===== src/rtl/sha256_digest_reader.sv =====
`default_nettype none
// ============================================================================
// Module      : sha256_digest_reader
// Description : Captures a 256-bit SHA-256 digest on the rising edge of the
//               processor's done level and streams it out as 32 bytes over a
//               valid/ready byte interface. It can also compare the digest
//               against an expected value at capture time, and it flags any
//               digest that arrives while the previous one is still streaming.
// Revision    : 1.0 - initial release
// ----------------------------------------------------------------------------
// Parameters
//   MSB_FIRST   : 1 -> first byte is hash_in[255:248]; 0 -> first is hash_in[7:0]
// Ports
//   clk         : in  clock, all logic on the rising edge
//   rst         : in  synchronous active-high reset
//   hash_in     : in  256-bit digest, valid while hash_done is high
//   hash_done   : in  processor done level (may stay high indefinitely)
//   exp_digest  : in  256-bit expected digest
//   cmp_en      : in  enables the compare at capture
//   m_data      : out streamed digest byte
//   m_valid     : out m_data valid
//   m_ready     : in  sink accepts the byte
//   m_last      : out marks the 32nd byte
//   match       : out compare result
//   match_valid : out match is meaningful
//   busy        : out streaming in progress
//   overrun     : out sticky; a new digest arrived while busy
// ============================================================================
module sha256_digest_reader #(
  parameter int MSB_FIRST = 1
) (
  input  logic         clk,
  input  logic         rst,
  input  logic [255:0] hash_in,
  input  logic         hash_done,
  input  logic [255:0] exp_digest,
  input  logic         cmp_en,
  output logic [7:0]   m_data,
  output logic         m_valid,
  input  logic         m_ready,
  output logic         m_last,
  output logic         match,
  output logic         match_valid,
  output logic         busy,
  output logic         overrun
);

  localparam logic [4:0] c_LAST_IDX = 5'd31;

  typedef enum logic [0:0] {
    ST_IDLE   = 1'b0,
    ST_STREAM = 1'b1
  } state_t;

  state_t       state_q, state_d;
  logic         done_prev_q;
  logic [255:0] digest_q, digest_d;
  logic [4:0]   idx_q, idx_d;
  logic         match_q, match_d;
  logic         match_valid_q, match_valid_d;
  logic         overrun_q, overrun_d;

  logic         w_capture;
  logic [4:0]   w_lane;
  logic [7:0]   w_lane_byte;

  // A capture is the rising edge of the done level, so a level held high
  // produces exactly one capture.
  assign w_capture = hash_done && !done_prev_q;

  // Byte lane L occupies digest bits [8L+7:8L]. MSB-first order walks the
  // lanes downward from 31, LSB-first walks them upward from 0.
  generate
    if (MSB_FIRST != 0) begin : g_msb_first
      assign w_lane = c_LAST_IDX - idx_q;
    end else begin : g_lsb_first
      assign w_lane = idx_q;
    end
  endgenerate

  assign w_lane_byte = digest_q[{w_lane, 3'b000} +: 8];

  // --------------------------------------------------------------------------
  // Next-state and output logic
  // --------------------------------------------------------------------------
  always_comb begin
    state_d       = state_q;
    digest_d      = digest_q;
    idx_d         = idx_q;
    match_d       = match_q;
    match_valid_d = match_valid_q;
    overrun_d     = overrun_q;
    m_valid       = 1'b0;
    m_data        = 8'h00;
    m_last        = 1'b0;

    case (state_q)
      ST_IDLE: begin
        if (w_capture) begin
          digest_d      = hash_in;
          idx_d         = 5'd0;
          state_d       = ST_STREAM;
          match_d       = cmp_en && (hash_in == exp_digest);
          match_valid_d = cmp_en;
        end
      end

      ST_STREAM: begin
        m_valid = 1'b1;
        m_data  = w_lane_byte;
        m_last  = (idx_q == c_LAST_IDX);

        // A digest arriving mid-stream (even on the final transfer) is
        // dropped; only the sticky flag records it.
        if (w_capture) begin
          overrun_d = 1'b1;
        end

        if (m_ready) begin
          if (idx_q == c_LAST_IDX) begin
            state_d = ST_IDLE;
            idx_d   = 5'd0;
          end else begin
            idx_d = idx_q + 5'd1;
          end
        end
      end

      default: begin
        state_d = ST_IDLE;
      end
    endcase
  end

  // --------------------------------------------------------------------------
  // State registers
  // --------------------------------------------------------------------------
  always_ff @(posedge clk) begin
    if (rst) begin
      state_q       <= ST_IDLE;
      done_prev_q   <= 1'b0;
      digest_q      <= '0;
      idx_q         <= 5'd0;
      match_q       <= 1'b0;
      match_valid_q <= 1'b0;
      overrun_q     <= 1'b0;
    end else begin
      state_q       <= state_d;
      done_prev_q   <= hash_done;
      digest_q      <= digest_d;
      idx_q         <= idx_d;
      match_q       <= match_d;
      match_valid_q <= match_valid_d;
      overrun_q     <= overrun_d;
    end
  end

  assign busy        = (state_q == ST_STREAM);
  assign match       = match_q;
  assign match_valid = match_valid_q;
  assign overrun     = overrun_q;

endmodule
`default_nettype wire

===== config.mk =====
export PLATFORM = ihp-sg13g2
export DESIGN_NAME = sha256_digest_reader
export DESIGN_NICKNAME = d
export VERILOG_FILES = /design/src/rtl/sha256_digest_reader.sv
export SDC_FILE = /design/constraint.sdc
export NUM_CORES = 1
export LEC_CHECK = 0
export ABC_AREA = 1
export BUFFER_PORTS_ARGS = -buffer_cell sg13g2_buf_2
export CAP_MARGIN = 20
export CORE_UTILIZATION = 50
export DETAILED_ROUTE_END_ITERATION = 8
export GPL_TIMING_DRIVEN = 0
export PLACE_DENSITY = 0.88
export REMOVE_ABC_BUFFERS = 1
export SLEW_MARGIN = 20
export SYNTH_ARGS = -nofsm -noshare
export SYNTH_HDL_FRONTEND = slang
export SYNTH_SLANG_ARGS = --single-unit

===== constraint.sdc =====
create_clock -name clk -period 1.3 [get_ports clk]
set_clock_uncertainty 0.05 [all_clocks]
set_input_delay 0.195 -clock clk [delete_from_list [all_inputs] [get_ports clk]]
set_output_delay 0.195 -clock clk [all_outputs]
set_load 0.02 [all_outputs]

==> summary.md, run 1 <==
| Metric | Value |
|---|---|
| Fin Setup TNS | `-66.83 ns` |
| Fin crit period | `2.24 ns` |
| Worst flop-to-flop path endpoint | `match` |
| Vias after detailed routing | `23,900` |
| Hold EP | `digest_q[32]` |
| Gr ovfl total | `0` |
| Drt pass-1 iters | `6` |
| Clock network latency to the later pin of the worst-skew pair | `0.33 ns` |
| P&R area growth vs syn | `47.5%` |
| Main flop type after synthesis | `dfrbpq_1` |
| Gr usage total | `19.1%` |
| # H-tree levels | `3` |
| Critical path class | `flop to output port` |
| Initial DRC count | `3,560` |
| Max Slew Vio Count | `0` |
| Row cnt | `66` |
| Final Power | `24.4 mW` |
| Hold path cells | `3` |
| Synthesized cell area | `31,600 um2` |
| Gpl congestion | `0.612` |
| CP cell instances | `buf_8 > buf_16 > inv_8 > nor2_2 > buf_8 > buf_16 > buf_16 > a21oi_2 > nand3_1 > nand3_1 > a21oi_2 > a21o_1 > buf_8` |
| Slew @ Worst Pin | `0.456 ns` |
| GR Util Metal2 | `42.9%` |
| Final nets | `4,060` |
| Net load switching power | `5.52 mW` |
| Slew HR | `81.8%` |
| Cells after synthesis | `2,489` |
| Tap cells | `0` |
| # IOs | `531` |
| Fraction of layout cells with a size suffix above 1 | `25.6%` |
| R2r setup slk | `-0.55 ns` |
| Clock-pin slew on the worst setup and hold paths | `0.03 ns` |
| Clock power frac | `32.6%` |
| Max Clk Rate | `0.447 GHz` |
| Fin crit share | `172%` |
| Core Region | `62,600 um2` |
| Initial core utilization | `50.5%` |
| Metal4 usage in global routing | `5.04%` |
| Max-cap violations | `0` |
| Seq pwr share | `49.7%` |
| WL Metal2 | `55,600 um` |
| Port bufs | `530` |
| Antenna diodes | `0` |
| Hold slack | `0.0148 ns` |
| CP startpoint kind | `flop` |
| Hold_sp | `hash_in[32]` |
| Pint | `18.9 mW` |
| DRT antenna net count | `0` |
| Worst Path Arrival | `1.99 ns` |
| Initial antenna violation count | `0` |
| CTS tree | `built` |
| Sw Ratio | `22.6%` |
| PD cells | `524 nW/um2` |
| Setup ws final | `-0.935 ns` |
| LEAKAGE | `1480 nW` |
| Metal3 WL | `57,400 um` |
| Chip Height | `286 um` |
| Wire per inst | `39.7 um` |
| DP Wirelength | `98,900 um` |
| Drt drc | `0` |
| Req. time, crit path | `1.05 ns` |
| Worst reg-to-reg path cell count | `15` |
| Chip Width | `286 um` |
| RSZ-0062 raised after global routing | `yes` |
| Crit path max fanout | `8` |
| Die area | `82,000 um2` |
| Sequential share of the synthesized area | `41.2%` |
| Netlist cell types | `31` |
| Worst min-delay path class | `input pin to flop` |
| CP Launch Point | `idx_q[1]` |
| Slowest-stage cell, CP | `nand3_1` |
| CTS sink count | `266` |
| Metal3 usage | `29.9%` |
| Final setup violating endpoints | `260` |
| Number of global-route vias before repair | `20,700` |
| Peak VDD IR | `16.8 mV` |
| Total CTS buffers | `43` |
| Clk Tree Root Cell | `buf_8` |
| Largest net degree at the start of global routing | `9` |
| Failing checks | `setup timing` |
| Post-DR vias/cell | `6.73` |
| WL Metal4 | `26,200 um` |
| First-pass GRT wire length | `169,000 um` |
| Worst Setup End Kind | `output port` |
| GRT busiest layer | `Metal2` |
| Mean Syn Cell Area | `12.7 um2` |
| Combinational power share | `17.7%` |
| Yosys warnings | `1` |
| Max clock buf depth | `3` |
| Slowest stage delay, CP | `0.26 ns` |
| Pins over their fanout limit | `0` |
| Status | `complete, but fails checks` |
| R2r startpoint | `busy` |
| Final WL | `141,000 um` |
| #FFs+latches synth | `266` |
| Final Hold Fails | `0` |
[synthesized netlist by cell type (17+ instances only)]
cell type | n | area share [%]
a22oi_1 | 28 | 0.96
dfrbpq_1 | 266 | 41
buf_1 | 34 | 0.78
inv_1 | 340 | 5.9
nand3_1 | 84 | 2.4
buf_2 | 53 | 1.5
buf_4 | 21 | 0.96
o21ai_1 | 465 | 13
xor2_1 | 17 | 0.78
xnor2_1 | 19 | 0.87
buf_8 | 28 | 2.1
nand2_1 | 425 | 9.8
a21oi_1 | 366 | 11
nand2b_1 | 47 | 1.3
inv_2 | 65 | 1.5
nor2_1 | 167 | 3.8
[stage by stage]
stage / util (%) / worst slack [ns] / instance area (um2) / cells
floorplan: - / -8.92 / 31800 / 2618
global placement: 58.5 / -13.89 / 36600 / 3148
detailed placement: 60.9 / -1.35 / 38100 / 3355
CTS: 68.8 / -0.786 / 43100 / 3456
global route: 74.4 / -0.997 / 46600 / 3548
finish: 74.4 / -0.935 / 46600 / 3548
[cells in the final DEF (no fill, tap or decap), types with 117 or more instances in the layout]
cell type,instances
inv_1,336
tiehi,266
dfrbpq_1,261
nand2_1,417
buf_1,117
buf_16,129
a21oi_1,347
nor2_1,163
buf_2,545
o21ai_1,465
[state kept, by name, summed over array words and instances (netlist names)]
| signal | flops |
|---|---|
| match | 1 |
| overrun | 1 |
| idx_q | 5 |
| match_valid | 1 |
| busy | 1 |
| done_prev_q | 1 |
| digest_q | 256 |
[critical path: cells and delay by family, from the launching register on]
kind	cells	cell delay, ns
buf+inv	7	0.58
flops	1	0.25
simple gates	3	0.46
compound gates	3	0.35
[worst max-delay path by stage]
stage                         end  slack (ns)
floorplan           digest_q[114]       -8.92
global placement    digest_q[209]      -13.89
detailed placement      m_data[5]       -1.35
CTS                     m_data[4]       -0.79
global route            m_data[7]        -1.0
finish                  m_data[5]       -0.94
[metal layers]
metal   share of wire, %  vias up
Metal1                 -    10200
Metal2                39    11000
Metal3                41     2537
Metal4                19      186
Metal5               1.1        -
[power by group through the flow]
stage / registers (mW) / clock network, mW / logic (mW)
final: 12.1 / 7.97 / 4.33
after global routing: 12.2 / 8.10 / 4.54
after CTS: 12.1 / 7.62 / 3.28
after detailed placement: 12.2 / 0 / 2.87
after global placement: 12.2 / 0 / 3.02
after floorplan: 12.1 / 0 / 1.61
[logic make-up (layout without fill, tap and decap cells)]
family	after synthesis	in the layout	share of synthesized area, %
simple gates	771	771	18.9
xor+xnor	36	36	1.65
flops	266	266	41.2
compound gates	871	871	25.3
other cells	1	266	0.0230
buf+inv	544	1338	12.8
[layout make-up]
cell class	instances	area, um2
fillers	2577	16000
tie cells	266	1930
multi-input cells	1678	14700
inverters	408	2410
clock buffers	50	2070
repair buffers	880	12500
flip-flops and latches	266	13000
[repair_timing]
item	CTS	global route
cloned	0	0
gates resized for setup	368	262
setup buffers	38	84
pin swaps	50	76
endpoints found under the hold margin	17	14
endpoints found under the setup margin	259	237
hold buffers	16	14
No activity file was read; power rests on OpenSTA's default activity.
==> run 2, diff against run 1 <==
--- a/config.mk
+++ b/config.mk
@@ -8,11 +8,14 @@
 export ABC_AREA = 1
 export BUFFER_PORTS_ARGS = -buffer_cell sg13g2_buf_2
 export CAP_MARGIN = 20
-export CORE_UTILIZATION = 50
+export CELL_PAD_IN_SITES_DETAIL_PLACEMENT = 2
+export CELL_PAD_IN_SITES_GLOBAL_PLACEMENT = 2
+export CORE_UTILIZATION = 32
 export DETAILED_ROUTE_END_ITERATION = 8
 export GPL_TIMING_DRIVEN = 0
-export PLACE_DENSITY = 0.88
+export PLACE_DENSITY = 0.93
 export REMOVE_ABC_BUFFERS = 1
+export SKIP_LAST_GASP = 1
 export SLEW_MARGIN = 20
 export SYNTH_ARGS = -nofsm -noshare
 export SYNTH_HDL_FRONTEND = slang
==> run 2 against run 1 <==
Net effect:
- final cell count decreased by 1.2%
- final area fell by 2.6%
- non-clock buffer count is 43 lower
- the flow still finishes with violations (setup timing)
- largest power group unchanged
- critical endpoint is now m_data[3]
- highest routed layer unchanged
==> summary.md, run 2 (synthesis results as in run 1) <==
| Metric | Value |
|---|---|
| Worst flop-to-flop path endpoint | `match` |
| Port bufs | `530 (unchanged)` |
| Drt drc | `0 (unchanged)` |
| Max Slew Vio Count | `0 (unchanged)` |
| Worst Setup End Kind | `output port` |
| Setup ws final | `-1.01 ns (-0.0721 ns)` |
| Number of global-route vias before repair | `22,200 (+7.2%)` |
| Peak VDD IR | `15.6 mV (-7.4%)` |
| Tap cells | `0 (unchanged)` |
| Hold path cells | `3 (unchanged)` |
| DRT antenna net count | `0 (unchanged)` |
| Vias after detailed routing | `23,200 (-2.9%)` |
| Failing checks | `setup timing` |
| Final Hold Fails | `0 (unchanged)` |
| Max clock buf depth | `3 (unchanged)` |
| Antenna diodes | `0 (unchanged)` |
| Largest net degree at the start of global routing | `9 (unchanged)` |
| CP startpoint kind | `flop` |
| Post-DR vias/cell | `6.62 (-1.7%)` |
| Most flop-heavy register | `digest_q` |
| R2r setup slk | `-0.46 ns (+0.09 ns)` |
| Row cnt | `82 (+24%)` |
| CTS sink count | `266 (unchanged)` |
| Initial antenna violation count | `1 (+1)` |
| # H-tree levels | `3 (unchanged)` |
| Worst min-delay path class | `input pin to flop` |
| RSZ-0062 raised after global routing | `yes` |
| Clock-pin slew on the worst setup and hold paths | `0.03 ns (about the same)` |
| Final nets | `4,017 (-1.1%)` |
| Fraction of layout cells with a size suffix above 1 | `25.4% (-0.26 points)` |
| Pins over their fanout limit | `0 (unchanged)` |
| Gpl congestion | `0.589 (-3.7%)` |
| Fin crit period | `2.31 ns (+0.0721 ns)` |
| Hold EP | `digest_q[6]` |
| LEAKAGE | `3510 nW (+140%)` |
| Place WS | `-1.55 ns (-0.201 ns)` |
| Critical path class | `flop to output port` |
| Slew @ Worst Pin | `0.478 ns (+0.0227 ns)` |
| P&R area growth vs syn | `43.7%` |
| Final WL | `171,000 um (+21%)` |
| Slowest stage delay, CP | `0.26 ns (about the same)` |
| Hold_sp | `hash_in[6]` |
| Wire per inst | `48.7 um (+23%)` |
| Req. time, crit path | `1.05 ns (about the same)` |
| Drt pass-1 iters | `5 (-1)` |
| Slew HR | `80.9% (-0.91 points)` |
| Fin crit share | `177% (+5.5 points)` |
| CTS tree | `built` |
| CP cell instances | `buf_8 > buf_16 > buf_16 > nor2_2 > buf_8 > buf_4 > nand2_1 > nand2_1 > a221oi_1 > nor2_1 > a22oi_1 > o21ai_1 > buf_2` |
| Crit path max fanout | `6 (-2)` |
| Util after Layout | `46.7% (-28 points)` |
| Max-cap violations | `0 (unchanged)` |
| Total CTS buffers | `43 (unchanged)` |
| Slowest-stage cell, CP | `o21ai_1` |
| Max Clk Rate | `0.433 GHz (-3.1%)` |
| Biggest regs | `digest_q x256, idx_q x5` |
| Fin Setup TNS | `-53.59 ns (+13.25 ns)` |
| Gr usage total | `16.0% (-3.1 points)` |
| Most frequent cells in the layout | `buf_2 (555), o21ai_1 (465), nand2_1 (423)` |
| Max FFs per register | `256 (unchanged)` |
| Final Cell Area | `45,400 um2 (-2.6%)` |
| PD cells | `556 nW/um2 (+6.2%)` |
| Initial core utilization | `32.5% (-18 points)` |
| Clk Tree Root Cell | `buf_16` |
| First-pass GRT wire length | `207,000 um (+22%)` |
| Final setup violating endpoints | `239 (-8.1%)` |
| Commonest non-fill, non-tap cell in the layout | `buf_2` |
| Worst Path Arrival | `2.06 ns (+0.07 ns)` |
| Status | `complete, but fails checks` |
| Initial DRC count | `2,304 (-35%)` |
| DP Area | `38,100 um2 (about the same)` |
| DP Wirelength | `124,000 um (+26%)` |
| Core Region | `97,300 um2 (+55%)` |
| Chip Width | `349 um (+22%)` |
| Clock network latency to the later pin of the worst-skew pair | `0.29 ns (-0.04 ns)` |
| # IOs | `531 (unchanged)` |
| Gr ovfl total | `0 (unchanged)` |
| Chip Height | `349 um (+22%)` |
| Worst reg-to-reg path cell count | `13 (-2)` |
| Fillers | `6,594 (+160%)` |
| R2r startpoint | `busy` |
| Die area | `122,000 um2 (+49%)` |
run 2: cell types whose count changed in the layout (fill, tap and decap cells not counted), sizes merged:
cell | before | now
dlygate4sd3 | 30 | 2
buf | 900 | 885
run 2: stage by stage:
step / power (mW) / hold WS, ns / std cells
6_report: 25.3 / 0.0428 / 3505
3_3_place_gp: 15.5 / 0.226 / 3148
3_5_place_dp: 15.3 / 0.234 / 3356
4_1_cts: 24.1 / 0.00282 / 3441
2_1_floorplan: 13.7 / 0.201 / 2618
5_1_grt: 25.7 / 0.00472 / 3505
run 2: where the power goes:
| group | total, mW | internal, mW | switching [mW] |
|---|---|---|---|
| sequential | 12.1 | 11.9 | 0.295 |
| clock | 8.72 | 5.60 | 3.12 |
| combinational | 4.40 | 1.83 | 2.56 |
| total | 25.3 | 19.3 | 5.98 |
run 2: worst max-delay path by stage:
stage | from | endpoint | slack, ns | cells past startpoint
3_5_place_dp | idx_q[0] | m_data[3] | -1.55 | 13
3_3_place_gp | hash_done | digest_q[212] | -14.84 | 6
5_1_grt | idx_q[0] | m_data[0] | -1.09 | 13
6_report | idx_q[0] | m_data[3] | -1.01 | 13
2_1_floorplan | busy | digest_q[114] | -8.92 | 4
4_1_cts | idx_q[0] | m_data[3] | -0.87 | 9
run 2: cell type report:
type	count	area (um2)	share of cell area (%)
clock buffers	50	2270	5.00
tie cells	266	1930	4.25
multi-input cells	1678	14700	32.4
flip-flops and latches	266	13000	28.7
inverters	408	2420	5.32
repair buffers	837	11100	24.3
run 2: layer usage:
metal / GRT usage [%] / up-vias / wire length (um)
Metal1: - / 10100 / -
Metal2: 38.3 / 11600 / 81500
Metal3: 24.9 / 1466 / 71900
Metal4: 2.11 / 31 / 17100
Metal5: 0.0785 / - / 271
run 2: repair_timing:
action | in CTS | in global routing
hold buffers | 2 | 0
endpoints found under the hold margin | 3 | 0
setup buffers | 39 | 70
setup endpoints to repair | 270 | 211
pin swaps | 48 | 62
resized for setup | 379 | 178
run 2: critical path, delay by kind of cell (launching register included):
family | cells | cell delay [ns]
buffers and inverters | 6 | 0.67
AOI/OAI and AO/OA | 3 | 0.47
and+or+nand+nor | 4 | 0.41
DFF | 1 | 0.22
